This design was run with a modified .lib file in place of the original IHP SG13G2 PDK's. Gate delays, capacitances and power were changed (see the excerpt below), so these are not the results of the original IHP SG13G2. The PDK's .lef, .gds and wire RC files are unchanged.

`config.mk`:
```
export PLATFORM = ihp-sg13g2
export DESIGN_NAME = axi_lite_master_arbiter
export DESIGN_NICKNAME = d
export VERILOG_FILES = /design/src/rtl/axi_lite_master_arbiter.sv
export SDC_FILE = /design/constraint.sdc
export NUM_CORES = 1
export LEC_CHECK = 0
export ABC_AREA = 1
export ABC_CLOCK_PERIOD_IN_PS = 1600
export BUFFER_PORTS_ARGS = -buffer_cell sg13g2_buf_2
export CORE_ASPECT_RATIO = 2
export CORE_UTILIZATION = 49
export CTS_CLUSTER_SIZE = 8
export DETAILED_ROUTE_END_ITERATION = 7
export LIB_FILES = /design/modified/sg13g2_stdcell_typ_1p20V_25C.lib
export PLACE_DENSITY = 0.9
export RECOVER_POWER = 50
export SLEW_MARGIN = 10
export SYNTH_ARGS = -nofsm -noshare
export SYNTH_HDL_FRONTEND = slang
export SYNTH_SLANG_ARGS = --single-unit
```
`constraint.sdc`:
```
create_clock -name M_AXI_LITE_ACLK -period 1.6 [get_ports M_AXI_LITE_ACLK]
set_input_delay 0.32 -clock M_AXI_LITE_ACLK [delete_from_list [all_inputs] [get_ports M_AXI_LITE_ACLK]]
set_output_delay 0.32 -clock M_AXI_LITE_ACLK [all_outputs]
set_load 0.005 [all_outputs]
```
`src/rtl/axi_lite_master_arbiter.sv`:
```
// rtl/axi_lite_master_arbiter.sv - two-requester round-robin AXI4-Lite master sequencer
// One AXI4-Lite transaction outstanding at a time; response pulsed back to the granted requester.
module axi_lite_master_arbiter #(
  parameter int C_M_AXI_LITE_ADDR_WIDTH = 32,
  parameter int C_M_AXI_LITE_DATA_WIDTH = 32
) (
  input  logic                                   M_AXI_LITE_ACLK,
  input  logic                                   M_AXI_LITE_ARESETN,
  input  logic [1:0]                             REQ_VALID,
  output logic [1:0]                             REQ_READY,
  input  logic [1:0]                             REQ_WRITE,
  input  logic [2*C_M_AXI_LITE_ADDR_WIDTH-1:0]   REQ_ADDR,
  input  logic [2*C_M_AXI_LITE_DATA_WIDTH-1:0]   REQ_WDATA,
  input  logic [2*C_M_AXI_LITE_DATA_WIDTH/8-1:0] REQ_WSTRB,
  output logic [1:0]                             RSP_VALID,
  output logic [C_M_AXI_LITE_DATA_WIDTH-1:0]     RSP_RDATA,
  output logic [1:0]                             RSP_RESP,
  output logic [C_M_AXI_LITE_ADDR_WIDTH-1:0]     M_AXI_LITE_AWADDR,
  output logic [2:0]                             M_AXI_LITE_AWPROT,
  output logic                                   M_AXI_LITE_AWVALID,
  input  logic                                   M_AXI_LITE_AWREADY,
  output logic [C_M_AXI_LITE_DATA_WIDTH-1:0]     M_AXI_LITE_WDATA,
  output logic [C_M_AXI_LITE_DATA_WIDTH/8-1:0]   M_AXI_LITE_WSTRB,
  output logic                                   M_AXI_LITE_WVALID,
  input  logic                                   M_AXI_LITE_WREADY,
  input  logic [1:0]                             M_AXI_LITE_BRESP,
  input  logic                                   M_AXI_LITE_BVALID,
  output logic                                   M_AXI_LITE_BREADY,
  output logic [C_M_AXI_LITE_ADDR_WIDTH-1:0]     M_AXI_LITE_ARADDR,
  output logic [2:0]                             M_AXI_LITE_ARPROT,
  output logic                                   M_AXI_LITE_ARVALID,
  input  logic                                   M_AXI_LITE_ARREADY,
  input  logic [C_M_AXI_LITE_DATA_WIDTH-1:0]     M_AXI_LITE_RDATA,
  input  logic [1:0]                             M_AXI_LITE_RRESP,
  input  logic                                   M_AXI_LITE_RVALID,
  output logic                                   M_AXI_LITE_RREADY
);
  localparam int AW = C_M_AXI_LITE_ADDR_WIDTH;
  localparam int DW = C_M_AXI_LITE_DATA_WIDTH;
  localparam int SW = DW / 8;

  localparam logic [2:0] ST_IDLE  = 3'd0;
  localparam logic [2:0] ST_WADDR = 3'd1;
  localparam logic [2:0] ST_WRESP = 3'd2;
  localparam logic [2:0] ST_RADDR = 3'd3;
  localparam logic [2:0] ST_RDATA = 3'd4;
  localparam logic [2:0] ST_DONE  = 3'd5;

  logic [2:0]    state_q, state_d;
  logic          last_q, last_d;
  logic          owner_q, owner_d;
  logic [AW-1:0] addr_q, addr_d;
  logic [DW-1:0] wdata_q, wdata_d;
  logic [SW-1:0] wstrb_q, wstrb_d;
  logic          awvalid_q, awvalid_d;
  logic          wvalid_q, wvalid_d;
  logic          bready_q, bready_d;
  logic          arvalid_q, arvalid_d;
  logic          rready_q, rready_d;
  logic [1:0]    rsp_valid_q, rsp_valid_d;
  logic [DW-1:0] rsp_rdata_q, rsp_rdata_d;
  logic [1:0]    rsp_resp_q, rsp_resp_d;

  logic gnt_any, gnt_idx, aw_fire, w_fire;

  // Accept is decided in the IDLE cycle itself so back-to-back grants stay 4 cycles apart.
  assign gnt_any   = M_AXI_LITE_ARESETN && (state_q == ST_IDLE) && (|REQ_VALID);
  assign gnt_idx   = (REQ_VALID == 2'b11) ? ~last_q : REQ_VALID[1];
  assign REQ_READY = gnt_any ? (gnt_idx ? 2'b10 : 2'b01) : 2'b00;
  assign aw_fire   = awvalid_q && M_AXI_LITE_AWREADY;
  assign w_fire    = wvalid_q && M_AXI_LITE_WREADY;

  always_comb begin
    state_d     = state_q;
    last_d      = last_q;
    owner_d     = owner_q;
    addr_d      = addr_q;
    wdata_d     = wdata_q;
    wstrb_d     = wstrb_q;
    awvalid_d   = awvalid_q;
    wvalid_d    = wvalid_q;
    bready_d    = bready_q;
    arvalid_d   = arvalid_q;
    rready_d    = rready_q;
    rsp_valid_d = 2'b00;
    rsp_rdata_d = rsp_rdata_q;
    rsp_resp_d  = rsp_resp_q;
    case (state_q)
      ST_IDLE: begin
        if (gnt_any) begin
          last_d  = gnt_idx;
          owner_d = gnt_idx;
          addr_d  = gnt_idx ? REQ_ADDR[AW +: AW] : REQ_ADDR[0 +: AW];
          wdata_d = gnt_idx ? REQ_WDATA[DW +: DW] : REQ_WDATA[0 +: DW];
          wstrb_d = gnt_idx ? REQ_WSTRB[SW +: SW] : REQ_WSTRB[0 +: SW];
          if (REQ_WRITE[gnt_idx]) begin
            awvalid_d = 1'b1;
            wvalid_d  = 1'b1;
            state_d   = ST_WADDR;
          end else begin
            arvalid_d = 1'b1;
            state_d   = ST_RADDR;
          end
        end
      end
      ST_WADDR: begin
        if (aw_fire) awvalid_d = 1'b0;
        if (w_fire)  wvalid_d  = 1'b0;
        // A channel is finished if it already dropped or handshakes on this edge.
        if ((!awvalid_q || aw_fire) && (!wvalid_q || w_fire)) begin
          bready_d = 1'b1;
          state_d  = ST_WRESP;
        end
      end
      ST_WRESP: begin
        if (M_AXI_LITE_BVALID) begin
          bready_d    = 1'b0;
          rsp_rdata_d = '0;
          rsp_resp_d  = M_AXI_LITE_BRESP;
          rsp_valid_d = owner_q ? 2'b10 : 2'b01;
          state_d     = ST_DONE;
        end
      end
      ST_RADDR: begin
        if (M_AXI_LITE_ARREADY) begin
          arvalid_d = 1'b0;
          rready_d  = 1'b1;
          state_d   = ST_RDATA;
        end
      end
      ST_RDATA: begin
        if (M_AXI_LITE_RVALID) begin
          rready_d    = 1'b0;
          rsp_rdata_d = M_AXI_LITE_RDATA;
          rsp_resp_d  = M_AXI_LITE_RRESP;
          rsp_valid_d = owner_q ? 2'b10 : 2'b01;
          state_d     = ST_DONE;
        end
      end
      ST_DONE: state_d = ST_IDLE;
      default: state_d = ST_IDLE;
    endcase
  end

  always_ff @(posedge M_AXI_LITE_ACLK) begin
    if (!M_AXI_LITE_ARESETN) begin
      state_q     <= ST_IDLE;
      last_q      <= 1'b1;
      owner_q     <= 1'b0;
      addr_q      <= '0;
      wdata_q     <= '0;
      wstrb_q     <= '0;
      awvalid_q   <= 1'b0;
      wvalid_q    <= 1'b0;
      bready_q    <= 1'b0;
      arvalid_q   <= 1'b0;
      rready_q    <= 1'b0;
      rsp_valid_q <= 2'b00;
      rsp_rdata_q <= '0;
      rsp_resp_q  <= 2'b00;
    end else begin
      state_q     <= state_d;
      last_q      <= last_d;
      owner_q     <= owner_d;
      addr_q      <= addr_d;
      wdata_q     <= wdata_d;
      wstrb_q     <= wstrb_d;
      awvalid_q   <= awvalid_d;
      wvalid_q    <= wvalid_d;
      bready_q    <= bready_d;
      arvalid_q   <= arvalid_d;
      rready_q    <= rready_d;
      rsp_valid_q <= rsp_valid_d;
      rsp_rdata_q <= rsp_rdata_d;
      rsp_resp_q  <= rsp_resp_d;
    end
  end

  assign M_AXI_LITE_AWADDR  = addr_q;
  assign M_AXI_LITE_ARADDR  = addr_q;
  assign M_AXI_LITE_AWPROT  = 3'b000;
  assign M_AXI_LITE_ARPROT  = 3'b000;
  assign M_AXI_LITE_AWVALID = awvalid_q;
  assign M_AXI_LITE_WDATA   = wdata_q;
  assign M_AXI_LITE_WSTRB   = wstrb_q;
  assign M_AXI_LITE_WVALID  = wvalid_q;
  assign M_AXI_LITE_BREADY  = bready_q;
  assign M_AXI_LITE_ARVALID = arvalid_q;
  assign M_AXI_LITE_RREADY  = rready_q;
  assign RSP_VALID          = rsp_valid_q;
  assign RSP_RDATA          = rsp_rdata_q;
  assign RSP_RESP           = rsp_resp_q;

endmodule

```
`ihp-sg13g2_excerpts/config.mk`:
```
# Some lines of ihp-sg13g2/config.mk
# A value set with ?= is a default, which the design's own settings replace.
export DONT_USE_CELLS += \
sg13g2_lgcp_1 \
sg13g2_sighold \
sg13g2_slgcp_1 \
sg13g2_dfrbp_2
export IO_PLACER_V ?= Metal2
export IO_PLACER_H ?= Metal3
export MIN_ROUTING_LAYER    ?= Metal2
export MAX_ROUTING_LAYER    ?= Metal5
```
`ihp-sg13g2_excerpts/tech.lef`:
```
# Some lines of ihp-sg13g2/lef/sg13g2_tech.lef
LAYER Metal1
  TYPE ROUTING ;
  DIRECTION HORIZONTAL ;
  PITCH 0.42 ;
  WIDTH 0.16 ;
END Metal1
LAYER Metal2
  TYPE ROUTING ;
  DIRECTION VERTICAL ;
  PITCH 0.48 ;
  WIDTH 0.20 ;
END Metal2
LAYER Metal3
  TYPE ROUTING ;
  DIRECTION HORIZONTAL ;
  PITCH 0.42 ;
  WIDTH 0.20 ;
END Metal3
LAYER Metal4
  TYPE ROUTING ;
  DIRECTION VERTICAL ;
  PITCH 0.48 ;
  WIDTH 0.20 ;
END Metal4
LAYER Metal5
  TYPE ROUTING ;
  DIRECTION HORIZONTAL ;
  PITCH 0.42 ;
  WIDTH 0.20 ;
END Metal5
# Some lines of ihp-sg13g2/lef/sg13g2_stdcell.lef
SITE CoreSite
  CLASS CORE ;
  SIZE 0.48 BY 3.78 ;
END CoreSite
```
`ihp-sg13g2_excerpts/setRC.tcl`:
```
# Some lines of ihp-sg13g2/setRC.tcl
# kohm/um and pF/um, for estimates until the routed wires are extracted.
set_layer_rc -layer Metal2 -resistance 2.53519E-03 -capacitance 1.69121E-04
set_layer_rc -layer Metal3 -resistance 1.54329E-03 -capacitance 1.82832E-04
set_layer_rc -layer Metal4 -resistance 6.31424E-04 -capacitance 1.66454E-04
set_layer_rc -layer Metal5 -resistance 6.84051E-04 -capacitance 8.57431E-05
set_wire_rc -signal -resistance 2.07259E-03 -capacitance 1.73072E-04
set_wire_rc -clock -resistance 2.48603E-03 -capacitance 1.44812E-04
```
`ihp-sg13g2_excerpts/modified/cells.lib`:
```
/* modified .lib: these are not the original PDK's values */
/* An excerpt, not the whole library; the values are the modified ones that the flow read. Cells:
   for some kinds of gate, the type with the most instances after synthesis of run 1. It also covers
   part of the worst setup path after layout of run 1. Some of that path's arcs have their delay
   table, with only the index points near the path's slews and loads. The other tables are samples,
   cut to their first index points. Everything else is left out. */
/* /design/modified/sg13g2_stdcell_typ_1p20V_25C.lib (modified) */
library (sg13g2_stdcell_typ_1p20V_25C) {
  delay_model : table_lookup;
  capacitive_load_unit (1,pf);
  leakage_power_unit : "1pW";
  time_unit : "1ns";
  voltage_unit : "1V";
  input_threshold_pct_fall : 50;
  input_threshold_pct_rise : 50;
  nom_voltage : 1.2;
  output_threshold_pct_fall : 50;
  output_threshold_pct_rise : 50;
  slew_lower_threshold_pct_fall : 20;
  slew_lower_threshold_pct_rise : 20;
  slew_upper_threshold_pct_fall : 80;
  slew_upper_threshold_pct_rise : 80;
  power_lut_template (POWER_7x7ds1) {
    variable_1 : input_transition_time;
    variable_2 : total_output_net_capacitance;
  }
  lu_table_template (TIMING_DELAY_7x7ds1) {
    variable_1 : input_net_transition;
    variable_2 : total_output_net_capacitance;
  }
  power_lut_template (passive_POWER_7x1ds1) {
    variable_1 : input_transition_time;
  }
  cell (sg13g2_a21oi_1) {
    area : 9.072;
    cell_leakage_power : 88.1473;
    pin (Y) {
      direction : "output";
      function : "!((A1*A2)+B1)";
    }
    pin (A1) {
      direction : "input";
      capacitance : 0.0022303;
    }
    pin (A2) {
      direction : "input";
      capacitance : 0.00225662;
    }
    pin (B1) {
      direction : "input";
      capacitance : 0.00212993;
    }
  }
  cell (sg13g2_a21oi_2) {
    area : 14.5152;
    pin (Y) {
      direction : "output";
      function : "!((A1*A2)+B1)";
      timing () {
        related_pin : "A2";
        timing_sense : negative_unate;
        timing_type : combinational;
        cell_rise (TIMING_DELAY_7x7ds1) {
          index_1 ("0.0966, 0.174, 0.3294");
          index_2 ("0.001, 0.0468");
          values ( \
            "0.109968, 0.306398", \
            "0.132349, 0.345367", \
            "0.16106, 0.414204" \
          );
        }
      }
    }
    pin (A1) {
      direction : "input";
      capacitance : 0.00430165;
    }
    pin (A2) {
      direction : "input";
      capacitance : 0.00449941;
    }
    pin (B1) {
      direction : "input";
      capacitance : 0.00417368;
    }
  }
  cell (sg13g2_buf_1) {
    area : 7.2576;
    cell_leakage_power : 121.349;
    pin (X) {
      direction : "output";
      function : "A";
    }
    pin (A) {
      direction : "input";
      capacitance : 0.00235393;
    }
  }
  cell (sg13g2_buf_8) {
    area : 23.5872;
    pin (X) {
      direction : "output";
      function : "A";
      timing () {
        related_pin : "A";
        timing_sense : positive_unate;
        timing_type : combinational;
        cell_rise (TIMING_DELAY_7x7ds1) {
          index_1 ("0.0186, 0.0966, 0.174, 0.3294, 0.6408");
          index_2 ("0.001, 0.1872");
          values ( \
            "0.0653684, 0.150592", \
            "0.109604, 0.196203", \
            "0.138383, 0.22728", \
            "0.179997, 0.274116", \
            "0.237374, 0.342673" \
          );
        }
      }
    }
    pin (A) {
      direction : "input";
      capacitance : 0.00890841;
    }
  }
  cell (sg13g2_dfrbpq_1) {
    area : 48.9888;
    cell_leakage_power : 505.411;
    pin (Q) {
      direction : "output";
      function : "IQ";
    }
    pin (CLK) {
      direction : "input";
      capacitance : 0.00279738;
      internal_power () {
        rise_power (passive_POWER_7x1ds1) {
          index_1 ("0.0186, 0.0966");
          values ( \
            "0.00905838, 0.00874161" \
          );
        }
      }
    }
    pin (D) {
      direction : "input";
      capacitance : 0.00143382;
    }
    pin (RESET_B) {
      direction : "input";
      capacitance : 0.00513753;
    }
    ff (IQ,IQN) {
      clear : "RESET_B'";
      clocked_on : "CLK";
      next_state : "D";
    }
  }
  cell (sg13g2_dfrbpq_2) {
    area : 50.8032;
    pin (Q) {
      direction : "output";
      function : "IQ";
      timing () {
        related_pin : "CLK";
        timing_sense : non_unate;
        timing_type : rising_edge;
        cell_fall (TIMING_DELAY_7x7ds1) {
          index_1 ("0.0186, 0.0966");
          index_2 ("0.001, 0.0468");
          values ( \
            "0.298565, 0.410213", \
            "0.365828, 0.477346" \
          );
        }
      }
    }
    pin (CLK) {
      direction : "input";
      capacitance : 0.00280685;
    }
    pin (D) {
      direction : "input";
      capacitance : 0.00143751;
    }
    pin (RESET_B) {
      direction : "input";
      capacitance : 0.00518203;
    }
    ff (IQ,IQN) {
      clear : "RESET_B'";
      clocked_on : "CLK";
      next_state : "D";
    }
  }
  cell (sg13g2_inv_1) {
    area : 5.4432;
    cell_leakage_power : 73.0837;
    pin (Y) {
      direction : "output";
      function : "!(A)";
    }
    pin (A) {
      direction : "input";
      capacitance : 0.00209324;
    }
  }
  cell (sg13g2_inv_4) {
    area : 10.8864;
    pin (Y) {
      direction : "output";
      function : "!(A)";
      timing () {
        related_pin : "A";
        timing_sense : negative_unate;
        timing_type : combinational;
        cell_rise (TIMING_DELAY_7x7ds1) {
          index_1 ("0.0186, 0.0966, 0.174");
          index_2 ("0.001, 0.0936, 0.156");
          values ( \
            "0.0158745, 0.0801891, 0.121425", \
            "0.0295127, 0.120483, 0.163315", \
            "0.0360724, 0.152323, 0.200303" \
          );
        }
      }
    }
    pin (A) {
      direction : "input";
      capacitance : 0.0081914;
    }
  }
  cell (sg13g2_mux2_1) {
    area : 18.144;
    cell_leakage_power : 147.803;
    pin (X) {
      direction : "output";
      function : "(!S*A0)+(S*A1)";
      timing () {
        related_pin : "A0";
        timing_sense : positive_unate;
        timing_type : combinational;
        cell_rise (TIMING_DELAY_7x7ds1) {
          index_1 ("0.0186, 0.0966, 0.174");
          index_2 ("0.001, 0.0234, 0.039");
          values ( \
            "0.107312, 0.203237, 0.263532", \
            "0.155551, 0.251927, 0.312353", \
            "0.188377, 0.285966, 0.346587" \
          );
        }
      }
      internal_power () {
        related_pin : "S";
        rise_power (POWER_7x7ds1) {
          index_1 ("0.0186, 0.0966, 0.174");
          index_2 ("0.001, 0.0234");
          values ( \
            "0.00916754, 0.00955194", \
            "0.00907528, 0.0094402", \
            "0.00904377, 0.00933718" \
          );
        }
      }
    }
    pin (A0) {
      direction : "input";
      capacitance : 0.00269713;
    }
    pin (A1) {
      direction : "input";
      capacitance : 0.00279807;
    }
    pin (S) {
      direction : "input";
      capacitance : 0.0048988;
    }
  }
  cell (sg13g2_nand2_1) {
    area : 7.2576;
    cell_leakage_power : 72.3086;
    pin (Y) {
      direction : "output";
      function : "!(A*B)";
      internal_power () {
        related_pin : "B";
        rise_power (POWER_7x7ds1) {
          index_1 ("0.0186, 0.0966");
          index_2 ("0.001, 0.0234");
          values ( \
            "0.00163043, 0.00175375", \
            "0.00150292, 0.00163996" \
          );
        }
      }
    }
    pin (A) {
      direction : "input";
      capacitance : 0.00291479;
    }
    pin (B) {
      direction : "input";
      capacitance : 0.0030079;
    }
  }
  cell (sg13g2_nand2_2) {
    area : 10.8864;
    pin (Y) {
      direction : "output";
      function : "!(A*B)";
      timing () {
        related_pin : "B";
        timing_sense : negative_unate;
        timing_type : combinational;
        cell_fall (TIMING_DELAY_7x7ds1) {
          index_1 ("0.0186, 0.0966");
          index_2 ("0.001, 0.0468");
          values ( \
            "0.0462849, 0.183795", \
            "0.0791506, 0.234811" \
          );
        }
      }
    }
    pin (A) {
      direction : "input";
      capacitance : 0.00564754;
    }
    pin (B) {
      direction : "input";
      capacitance : 0.00577026;
    }
  }
  cell (sg13g2_nor2_2) {
    area : 10.8864;
    cell_leakage_power : 121.079;
    pin (Y) {
      direction : "output";
      function : "!(A+B)";
      timing () {
        related_pin : "A";
        timing_sense : negative_unate;
        timing_type : combinational;
        cell_rise (TIMING_DELAY_7x7ds1) {
          index_1 ("0.0186, 0.0966");
          index_2 ("0.001, 0.0234");
          values ( \
            "0.0650011, 0.175235", \
            "0.103501, 0.225882" \
          );
        }
      }
    }
    pin (A) {
      direction : "input";
      capacitance : 0.00417839;
    }
    pin (B) {
      direction : "input";
      capacitance : 0.00403511;
    }
  }
  cell (sg13g2_o21ai_1) {
    area : 9.072;
    cell_leakage_power : 101.312;
    pin (Y) {
      direction : "output";
      function : "!((A1+A2)*B1)";
      timing () {
        related_pin : "A1";
        timing_sense : negative_unate;
        timing_type : combinational;
        cell_rise (TIMING_DELAY_7x7ds1) {
          index_1 ("0.0186, 0.0966, 0.174");
          index_2 ("0.001, 0.0234, 0.039");
          values ( \
            "0.101599, 0.339913, 0.503096", \
            "0.144929, 0.389169, 0.552781", \
            "0.173104, 0.431323, 0.595534" \
          );
        }
      }
    }
    pin (A1) {
      direction : "input";
      capacitance : 0.00354013;
    }
    pin (A2) {
      direction : "input";
      capacitance : 0.00350763;
    }
    pin (B1) {
      direction : "input";
      capacitance : 0.00337011;
    }
  }
  cell (sg13g2_or2_1) {
    area : 9.072;
    cell_leakage_power : 125.236;
    pin (X) {
      direction : "output";
      function : "(A+B)";
      timing () {
        related_pin : "A";
        timing_sense : positive_unate;
        timing_type : combinational;
        cell_rise (TIMING_DELAY_7x7ds1) {
          index_1 ("0.0186, 0.0966");
          index_2 ("0.001, 0.0234, 0.039");
          values ( \
            "0.0901867, 0.195746, 0.265238", \
            "0.149649, 0.256045, 0.325622" \
          );
        }
      }
    }
    pin (A) {
      direction : "input";
      capacitance : 0.00222187;
    }
    pin (B) {
      direction : "input";
      capacitance : 0.00206741;
    }
  }
  cell (sg13g2_tiehi) {
    area : 7.2576;
    cell_leakage_power : 52.2595;
    pin (L_HI) {
      direction : "output";
      function : "1";
    }
  }
}
```
(results with the modified .lib)
Use of the excerpt's cells after synthesis of run 1:

Cells by type
* nand2_1: count 175, area of all instances 1270.1 um2
* dfrbpq_1: count 114, area of all instances 5584.7 um2
* a21oi_1: count 84, area of all instances 762.0 um2
* mux2_1: count 70, area of all instances 1270.1 um2
* buf_1: count 53, area of all instances 384.7 um2
* nand2_2: count 33, area of all instances 359.3 um2
* a21oi_2: count 30, area of all instances 435.5 um2
* inv_1: count 22, area of all instances 119.8 um2
* buf_8: count 10, area of all instances 235.9 um2
* nor2_2: count 6, area of all instances 65.3 um2
* o21ai_1: count 4, area of all instances 36.3 um2
* inv_4: count 2, area of all instances 21.8 um2
* or2_1: count 1, area of all instances 9.1 um2
* tiehi: count 1, area of all instances 7.3 um2
* other types (12): count 64, area of all instances 713.1 um2
* all cells: count 669, area of all instances 11274.7 um2

Slew, load and delay along the final worst setup path of run 1:

Extracted parasitics: loads include the wires, and delays are computed at the effective capacitance, not at the whole load.

* kind: flip-flop to flip-flop
* launch clock arrival: 0.4423 ns

Arc by arc
* dfrbpq_2: timing arc CLK->Q, edge in and out rise->fall, wire delay to the input 0.0000 ns, slew at the input 0.0307 ns, load capacitance 0.0162 pF, arc delay 0.3458 ns
* inv_4: timing arc A->Y, edge in and out fall->rise, wire delay to the input 0.0004 ns, slew at the input 0.0674 ns, load capacitance 0.0197 pF, arc delay 0.0406 ns
* nand2_2: timing arc B->Y, edge in and out rise->fall, wire delay to the input 0.0004 ns, slew at the input 0.0330 ns, load capacitance 0.0113 pF, arc delay 0.0839 ns
* nor2_2: timing arc A->Y, edge in and out fall->rise, wire delay to the input 0.0001 ns, slew at the input 0.0620 ns, load capacitance 0.0150 pF, arc delay 0.1594 ns
* inv_2: timing arc A->Y, edge in and out rise->fall, wire delay to the input 0.0002 ns, slew at the input 0.1456 ns, load capacitance 0.0075 pF, arc delay 0.0511 ns
* nor2_2: timing arc A->Y, edge in and out fall->rise, wire delay to the input 0.0001 ns, slew at the input 0.0351 ns, load capacitance 0.0153 pF, arc delay 0.1451 ns
* buf_8: timing arc A->X, edge in and out rise->rise, wire delay to the input 0.0002 ns, slew at the input 0.1866 ns, load capacitance 0.0354 pF, arc delay 0.1579 ns
* buf_1: timing arc A->X, edge in and out rise->rise, wire delay to the input 0.0013 ns, slew at the input 0.0439 ns, load capacitance 0.0152 pF, arc delay 0.1192 ns
* buf_8: timing arc A->X, edge in and out rise->rise, wire delay to the input 0.0003 ns, slew at the input 0.0817 ns, load capacitance 0.0161 pF, arc delay 0.1081 ns
* buf_8: timing arc A->X, edge in and out rise->rise, wire delay to the input 0.0004 ns, slew at the input 0.0285 ns, load capacitance 0.0634 pF, arc delay 0.0988 ns
* buf_8: timing arc A->X, edge in and out rise->rise, wire delay to the input 0.0013 ns, slew at the input 0.0508 ns, load capacitance 0.0186 pF, arc delay 0.0917 ns
* buf_16: timing arc A->X, edge in and out rise->rise, wire delay to the input 0.0001 ns, slew at the input 0.0281 ns, load capacitance 0.0666 pF, arc delay 0.0856 ns
* nand2_1: timing arc B->Y, edge in and out rise->fall, wire delay to the input 0.0017 ns, slew at the input 0.0349 ns, load capacitance 0.0113 pF, arc delay 0.1159 ns
* a21oi_2: timing arc A2->Y, edge in and out fall->rise, wire delay to the input 0.0002 ns, slew at the input 0.1209 ns, load capacitance 0.0041 pF, arc delay 0.1305 ns

* arrival time: 2.1828 ns
* data required time: 1.8034 ns
* setup slack: -0.3795 ns

(results with the modified .lib)
==> results of run 1 <==
-- repair_timing --
| item | CTS | global route |
|---|---|---|
| pin swaps | 3 | 59 |
| gates resized for setup | 47 | 207 |
| hold buffers | 0 | 0 |
| setup buffers | 16 | 29 |
| endpoints found under the setup margin | 110 | 114 |
-- metal layers --
layer	vias to the layer above	track usage, %
Metal5	-	0
Metal4	21	2.43
Metal3	607	18.1
Metal2	3449	37.5
Metal1	3221	-
-- where the power goes --
part / switching [mW] / internal (mW)
registers: 0.270 / 3.69
clock network: 1.38 / 1.88
logic: 1.69 / 1.24
total: 3.34 / 6.81
-- kinds of logic after synthesis --
family / after synthesis
compound gates: 118
buf+inv: 111
flops: 114
mux: 70
other cells: 2
simple gates: 254
-- state kept, by name, summed over array words and instances (netlist names) --
register	count
M_AXI_LITE_ARADDR	32
owner_q	1
M_AXI_LITE_WSTRB	4
M_AXI_LITE_WVALID	1
M_AXI_LITE_WDATA	32
RSP_RDATA	32
M_AXI_LITE_BREADY	1
state_q	3
M_AXI_LITE_AWVALID	1
RSP_VALID	2
M_AXI_LITE_ARVALID	1
last_q	1
M_AXI_LITE_RREADY	1
RSP_RESP	2
-- cell usage in the layout (no fill, tap or decap), drive strengths merged --
master  count
buf       514
nand2     208
tiehi     114
dfrbpq    114
a21oi     114
mux2       70
nand3      32
inv        27
nor2        8
tielo       6
o21ai       4
nand2b      2
nor2b       1
nand3b      1
or2         1
nor3        1
-- final timing paths --
path | start | to | slack [ps] | cells after the start
worst max-delay path | state_q[2]$_SDFFE_PN0P_ | M_AXI_LITE_ARADDR[5]$_SDFFE_PN0P_ | -380 | 13
worst min-delay path | M_AXI_LITE_RDATA[4] | RSP_RDATA[4]$_SDFFE_PN0P_ | 150 | 3
worst max register to register | state_q[2]$_SDFFE_PN0P_ | M_AXI_LITE_ARADDR[5]$_SDFFE_PN0P_ | -380 | 13
worst min register to register | RSP_RDATA[21]$_SDFFE_PN0P_ | RSP_RDATA[21]$_SDFFE_PN0P_ | 520 | 2
-- critical path: cells and delay by family, from the launching register on --
family                 cells  cell delay, ps
AOI/OAI and AO/OA          1             130
buffers and inverters      8             760
DFF                        1             350
and+or+nand+nor            4             510
-- stage by stage --
step / hold WS [ps] / instance area (µm²) / setup WS (ps)
2_1_floorplan: 457 / 12100 / 113
3_3_place_gp: 464 / 15200 / -119
3_5_place_dp: 483 / 15200 / -232
4_1_cts: 128 / 17100 / -252
5_1_grt: 128 / 18400 / -435
6_report: 145 / 18400 / -380
-- layout make-up --
type / count / share of cell area [%]
timing repair buffer: 451 / 26.2
clock buffer: 63 / 8.84
tie: 120 / 4.72
sequential: 114 / 30.3
inverter: 27 / 1.01
multi-input combinational: 442 / 28.9
==> impl_results.md, run 1 <==
* Die width at 142 µm
* DR DRC count at 0
* Clock sinks at 114
* Top layer in use: Metal5
* Combinational family with the most area after synthesis: simple AND/OR/NAND/NOR gates
* Routed Metal3 length at 16900 µm
* Peak VDD IR at 7940 µV
* WL final at 44400 µm
* Ant diodes at 0
* Multi-input gate area at 5330 µm²
* Hold crit path type: input port to flip-flop
* Mean post-synth cell area at 16.9 µm²
* WL/cell at 36.4 µm
* Grt ovf at 0
* CTS tree: done
* Post-DRT Antenna Nets at 0
* TritonCTS buffer count at 49
* Die area at 35500 µm²
* CP endpoint kind: flip-flop
* Core Area at 22600 µm²
* Gpl congestion at 0.592
* Die H at 250 µm
* First-pass GRT wire length at 53300 µm
* Power Dens Cells at 550 nW/µm²
* Routed length on Metal2 at 21700 µm
* Multiplexer share of the synthesized area at 11.3%
* Vias/cell at 6.00
* Commonest cells in the synthesized netlist: nand2_1 (175), dfrbpq_1 (114), a21oi_1 (84)
* Slowest-stage cell, CP: dfrbpq_2
* Synth area leader: dfrbpq_1
* Final critical-path share of the clock period at 124%
* Xor and xnor area share after synthesis at 0%
* Yosys reg bits at 114
* Slew Viols, Final at 0
* Aggregate global-route resource usage at 13.9%
* Mapped Area at 11300 µm²
* Post-Syn Instances at 669
* Status: finished with violations
* Max-fanout violation count at 1
* Unique masters post-synth at 26
* Setup crit start kind: flip-flop
* Simple-gate area share of the yosys netlist at 18.3%
* Initial DRC count at 915
* Static Leak at 439 nW
* Compound-Gate Fraction of Synth Area at 10.9%
* Unrepaired setup endpoints after global routing: yes
* Count leader, synth: nand2_1
* Seq/Total Area, Yosys at 49.5%
* Initial antenna violation count at 0
* Pin count of the biggest net entering global routing at 17
* Arrival time at the worst endpoint at 2180 ps
* Worst slew pin tran at 389 ps
* DPL Wire Length at 25200 µm
* Sequential cell area at 5590 µm²
* Post-synth top area share at 49.5%
* Final Power at 10.1 mW
* Failing checks: fanout limit, setup timing
* Tapcell Cnt at 0
* Clk_skew at 15.0 ps
* Area grow syn2layout at 63.6%
* Final min period at 1980 ps
* WP data required at 1800 ps
* Max Cap Viol at 0
* Synth area leaders: dfrbpq_1 (50%), mux2_1 (11%), nand2_1 (11%)
* Post-placement cell count at 1117
* PortBufs at 325
* Initial Util at 50.0%
* Worst Path Max Fanout at 8
* Metal4 WL at 5600 µm
* Layout Cells excl Fill at 1217
* H-tree Lvls at 5
* Total number of vias at 7298
* Top FF cell, synth: dfrbpq_1
* Ys Warns at 1
* Final count of hold timing violations at 0
* Crit Path Category: flip-flop to flip-flop
* 1st-pass router iterations at 4
* Final worst slack at -380 ps
* Setup violators final at 115
* Worst-skew pair later-pin latency at 460 ps
* I/O Pins at 332
* Cell Rows at 56
* Fmax achieved at 0.505 GHz
* Core Util, Final at 81.8%
* Slew HR at 84.5%
* CP peak stage delay at 350 ps
* Cell mode on critical path: buf_8
* Clock buffer depth at 3
* Fill cell count at 760
* Fin nets at 1388
* Sum of negative setup slack at -28770 ps
* Clk slew on worst S/H paths at 30 ps
* Fraction of layout cells with a size suffix above 1 at 53.2%
* CP cell instances: inv_4 -> nand2_2 -> nor2_2 -> inv_2 -> nor2_2 -> buf_8 -> buf_1 -> buf_8 -> buf_8 -> buf_8 -> buf_16 -> nand2_1 -> a21oi_2
* Vias in the first global route at 6726
* CTS Root Cell: buf_8
(Power assumes the default switching activity.)
==> run 2, diff against run 1 <==
Settings changed: SETUP_SLACK_MARGIN set to 0.02.
(results with the modified .lib)
==> run 2 against run 1 <==
  * The flow still finishes with violations (fanout limit, setup timing)
  * Wire length decreased by 2.9%
  * Sequential power about the same
  * Global-route usage grew 0.56 points
  * Register-to-register slack improved by 30 ps
  * Utilization down 2.9 points
  * Sequential cell count did not move
  * Via count hardly changed
  * Cell area fell by 3.5%
  * Combinational power fell by 8.9%
  * Critical path type is now flip-flop to primary output
==> impl_results.md, run 2 (synthesis results as in run 1) <==
* Worst slew pin tran at 302 ps
* Setup violators final at 112
* Initial Util at 50.0%
* Most frequent cells in the layout: buf_2 (296), nand2_1 (126), buf_1 (117)
* Area grow syn2layout at 57.8%
* I/O Pins at 332
* Setup crit start kind: flip-flop
* FF-to-FF setup slack at -350 ps
* PortBufs at 325
* H-tree Lvls at 5
* Layout Cells excl Fill at 1208
* TritonCTS buffer count at 49
* Critical R2R Capture: M_AXI_LITE_WDATA[21]$_SDFFE_PN0P_
* CP endpoint kind: primary output
* Worst hold slack at 140 ps
* DPL Wire Length at 25200 µm
* Core Util, Final at 78.9%
* Arrival time at the worst endpoint at 1660 ps
* Commonest non-fill, non-tap cell in the layout: buf_2
* Final min period at 1980 ps
* First-pass GRT wire length at 55100 µm
* DR DRC count at 0
* Final worst slack at -381 ps
* Power Dens Cells at 552 nW/µm²
* CTS tree: done
* Final Power at 9.82 mW
* Initial DRC count at 843
* Total number of vias at 7304
* WHS Endpoint: RSP_RDATA[12]$_SDFFE_PN0P_
* Hold_sp: M_AXI_LITE_RDATA[12]
* Max-fanout violation count at 1
* Sequential cell area at 5590 µm²
* Fraction of layout cells with a size suffix above 1 at 47.1%
* Crit Path Category: flip-flop to primary output
* Vias in the first global route at 6843
* Post-DP Area at 15200 µm²
* WP data required at 1280 ps
* Failing checks: fanout limit, setup timing
* Die width at 142 µm
* Die area at 35500 µm²
* Final critical-path share of the clock period at 124%
* Unrepaired setup endpoints after global routing: yes
* Post-DRT Antenna Nets at 0
* 1st-pass router iterations at 5
* Gpl congestion at 0.592
* Fill cell count at 834
* Final count of hold timing violations at 0
* Worst Hold Path Cells at 3
* # hold bufs at CTS at 0
* Vias/cell at 6.05
* Grt ovf at 0
* WL final at 43100 µm
* Multi-input gate area at 5010 µm²
* Core Area at 22600 µm²
* Slew Viols, Final at 0
* Peak VDD IR at 10300 µV
* Hold crit path type: input port to flip-flop
* Status: finished with violations
* Initial antenna violation count at 0
* Fin nets at 1379
* Die H at 250 µm
* Ant diodes at 0
* WL/cell at 35.6 µm
* Pin count of the biggest net entering global routing at 17
* Static Leak at 456 nW
* Max Cap Viol at 0
* Post-route cell area at 17800 µm²
* Fmax achieved at 0.505 GHz
* Clock sinks at 114
* Post-placement cell count at 1117
* Cell Rows at 56
* CTS Root Cell: buf_8
* Clk slew on worst S/H paths at 30 ps
* Tapcell Cnt at 0
* Slew HR at 88.0%
* Worst-skew pair later-pin latency at 460 ps
* R2R cell count at 10
* Clock buffer depth at 3
* Crit Reg-Reg Startpoint: state_q[2]$_SDFFE_PN0P_
* Aggregate global-route resource usage at 14.5%
* Worst Path Max Fanout at 3
* Clk_skew at 12.1 ps
[run 2: what timing repair did]
action | CTS | global route
setup endpoints to repair | 110 | 114
pin swaps | 4 | 24
setup buffers | 18 | 20
gates resized for setup | 82 | 78
[run 2: area by class of cell]
cell class / count / share of cell area, %
multi-input combinational: 442 / 28.2
tie: 120 / 4.90
sequential: 114 / 31.4
timing repair buffer: 442 / 25.3
clock buffer: 63 / 9.17
inverter: 27 / 1.03
[run 2: through the flow]
stage | setup TNS (ps) | worst slack [ps]
detailed placement | -9220 | -232
CTS | -6730 | -251
finish | -20070 | -381
floorplan | 0 | 113
global placement | -4280 | -119
global route | -26320 | -452
[run 2: critical path, cell delays in order (launching register included)]
cell and delay, ps:
dfrbpq_2 330, inv_2 50, nand2_2 100, nor2_2 150, inv_2 50, nor2_2 150
buf_8 160, nand2_2 90, inv_2 50, buf_8 80
[run 2: power by group]
group,internal (mW),switching (mW)
logic,1.08,1.57
clock network,1.88,1.34
registers,3.69,0.258
total,6.65,3.17
[run 2: metal layers]
metal	share of wire (%)	wire length (µm)	GRT usage (%)	vias to the layer above
Metal1	-	-	-	3209
Metal2	50	21300	39.0	3442
Metal3	37	15900	18.7	628
Metal4	13	5730	2.62	25
Metal5	0.17	72	0	-
[run 2: worst max-delay path by stage]
stage,cells after the start,to,slack [ps],from
3_3_place_gp,8,M_AXI_LITE_ARADDR[20]$_SDFFE_PN0P_,-120,REQ_VALID[0]
4_1_cts,9,REQ_READY[0],-250,state_q[1]$_SDFFE_PN0P_
3_5_place_dp,8,M_AXI_LITE_ARADDR[13]$_SDFFE_PN0P_,-230,REQ_VALID[1]
6_report,9,REQ_READY[1],-380,state_q[2]$_SDFFE_PN0P_
5_1_grt,9,REQ_READY[1],-450,state_q[2]$_SDFFE_PN0P_
2_1_floorplan,11,RSP_RDATA[18]$_SDFFE_PN0P_,110,state_q[1]$_SDFFE_PN0P_
==> run 3, diff against run 2 <==
Settings changed: RECOVER_POWER 50 to 100.
(results with the modified .lib)
==> run 3 against run 2 <==
  * Hold slack got worse by 0.92 ps
  * Clock skew decreased by 1.1 ps
  * Wire length decreased by 0.25%
  * Largest power group unchanged
  * Utilization decreased by 0.41 points
  * The run still ends with fanout limit, setup timing unresolved
==> impl_results.md, run 3 (synthesis results as in run 1) <==
* Area grow syn2layout at 57.0%
* Die H at 250 µm
* Arrival time at the worst endpoint at 1660 ps
* Ant diodes at 0
* Clk_skew at 11.0 ps
* Power Dens Cells at 553 nW/µm²
* FF-to-FF setup slack at -320 ps
* Final critical-path share of the clock period at 124%
* Slew HR at 88.1%
* Failing checks: fanout limit, setup timing
* Post-DRT Antenna Nets at 0
* Clock sinks at 114
* Initial antenna violation count at 0
* Die width at 142 µm
* Critical R2R Capture: M_AXI_LITE_WDATA[21]$_SDFFE_PN0P_
* I/O Pins at 332
* CP startpoint: state_q[2]$_SDFFE_PN0P_
* Unrepaired setup endpoints after global routing: yes
* Commonest non-fill, non-tap cell in the layout: buf_2
* Max-fanout violation count at 1
* Worst Path Max Fanout at 3
* Pin count of the biggest net entering global routing at 17
* Max Cap Viol at 0
* Worst setup endpoint: REQ_READY[1]
* Gpl congestion at 0.592
* Slowest-stage cell, CP: dfrbpq_2
* Clk slew on worst S/H paths at 30 ps
* TritonCTS buffer count at 49
* Final count of hold timing violations at 0
* Total number of vias at 7260
* DR DRC count at 0
* Post-DP Area at 15200 µm²
* CP endpoint kind: primary output
* # hold bufs at CTS at 0
* WP data required at 1280 ps
* R2R cell count at 10
* Crit Path Category: flip-flop to primary output
* Grt ovf at 0
* First-pass GRT wire length at 55100 µm
* CP cell instances: inv_2 -> nand2_2 -> nor2_2 -> inv_2 -> nor2_2 -> buf_8 -> nand2_2 -> inv_2 -> buf_8
* Worst-skew pair later-pin latency at 450 ps
* Fmax achieved at 0.505 GHz
* CTS Root Cell: buf_8
* Setup violators final at 112
* Final worst slack at -382 ps
* Core Area at 22600 µm²
* Worst slew pin tran at 299 ps
* Worst Hold Path Cells at 3
* Initial Util at 50.0%
* Peak VDD IR at 10300 µV
* Final Power at 9.79 mW
* Static Leak at 453 nW
* DP Worst Slack at -232 ps
* PortBufs at 325
* CP peak stage delay at 330 ps
* Setup crit start kind: flip-flop
* Die area at 35500 µm²
* Vias/cell at 6.01
* Post-route cell area at 17700 µm²
* CP Buf/Inv Count at 5
* Slew Viols, Final at 0
* Tapcell Cnt at 0
* Status: finished with violations
* Hold crit path type: input port to flip-flop
* Vias in the first global route at 6843
* Fill cell count at 875
* Most frequent cells in the layout: buf_2 (245), buf_1 (168), nand2_1 (126)
* Clock buffer depth at 3
* Fraction of layout cells with a size suffix above 1 at 42.9%
* Fin nets at 1379
* Crit Reg-Reg Startpoint: state_q[2]$_SDFFE_PN0P_
* CP Depth at 9
* CTS tree: done
* DPL Wire Length at 25200 µm
* Aggregate global-route resource usage at 14.5%
* Cell mode on critical path: inv_2
* WL final at 43000 µm
* WL/cell at 35.6 µm
* Initial DRC count at 840
* Cell Rows at 56
* Final min period at 1980 ps
* 1st-pass router iterations at 5
* H-tree Lvls at 5
* Crit path max-delay family: simple AND/OR/NAND/NOR gates
run 3: worst min path at each step:
stage / startpoint / end
after global placement: M_AXI_LITE_BREADY$_SDFFE_PN0P_ / M_AXI_LITE_BREADY$_SDFFE_PN0P_
after floorplan: M_AXI_LITE_ARVALID$_SDFFE_PN0P_ / M_AXI_LITE_ARVALID$_SDFFE_PN0P_
after CTS: M_AXI_LITE_RDATA[4] / RSP_RDATA[4]$_SDFFE_PN0P_
after detailed placement: M_AXI_LITE_ARVALID$_SDFFE_PN0P_ / M_AXI_LITE_ARVALID$_SDFFE_PN0P_
final: M_AXI_LITE_RDATA[4] / RSP_RDATA[4]$_SDFFE_PN0P_
after global routing: M_AXI_LITE_RDATA[4] / RSP_RDATA[4]$_SDFFE_PN0P_
run 3: tightest hold or removal path, cell delays in order:
cell	delay (ps)
buf_2	70
nand2_1	50
a21oi_2	70
run 3: cell type report:
| class | instances | area, µm² | area share (%) |
|---|---|---|---|
| clock buffer | 63 | 1630 | 9.22 |
| inverter | 27 | 183 | 1.04 |
| multi-input combinational | 442 | 5010 | 28.3 |
| sequential | 114 | 5590 | 31.6 |
| tie | 120 | 871 | 4.92 |
| timing repair buffer | 442 | 4410 | 24.9 |
run 3: what timing repair did:
item                                    in CTS  in global routing
setup buffers                               18                 20
pin swaps                                    4                 24
endpoints found under the setup margin     110                114
gates cloned                                 0                  0
resized for setup                           82                 78
run 3: power by group:
group          switching (mW)  internal (mW)  total [mW]
clock network            1.34           1.88        3.22
logic                    1.57           1.06        2.63
registers               0.252           3.69        3.94
run 3: routing by layer:
layer	GRT usage [%]	vias up	wire length (µm)
Metal1	-	3209	-
Metal2	39.0	3413	21100
Metal3	18.7	620	15900
Metal4	2.62	18	5960
Metal5	0	-	36
run 3: through the flow:
| step | std cells | util (%) | hold slack (ps) | TNS (ps) |
|---|---|---|---|---|
| after floorplan | 787 | - | 457 | 0 |
| after global placement | 1117 | 67.2 | 464 | -4280 |
| after detailed placement | 1117 | 67.2 | 483 | -9220 |
| after CTS | 1197 | 76.9 | 130 | -6730 |
| after global routing | 1208 | 78.5 | 121 | -26310 |
| final | 1208 | 78.5 | 140 | -19840 |
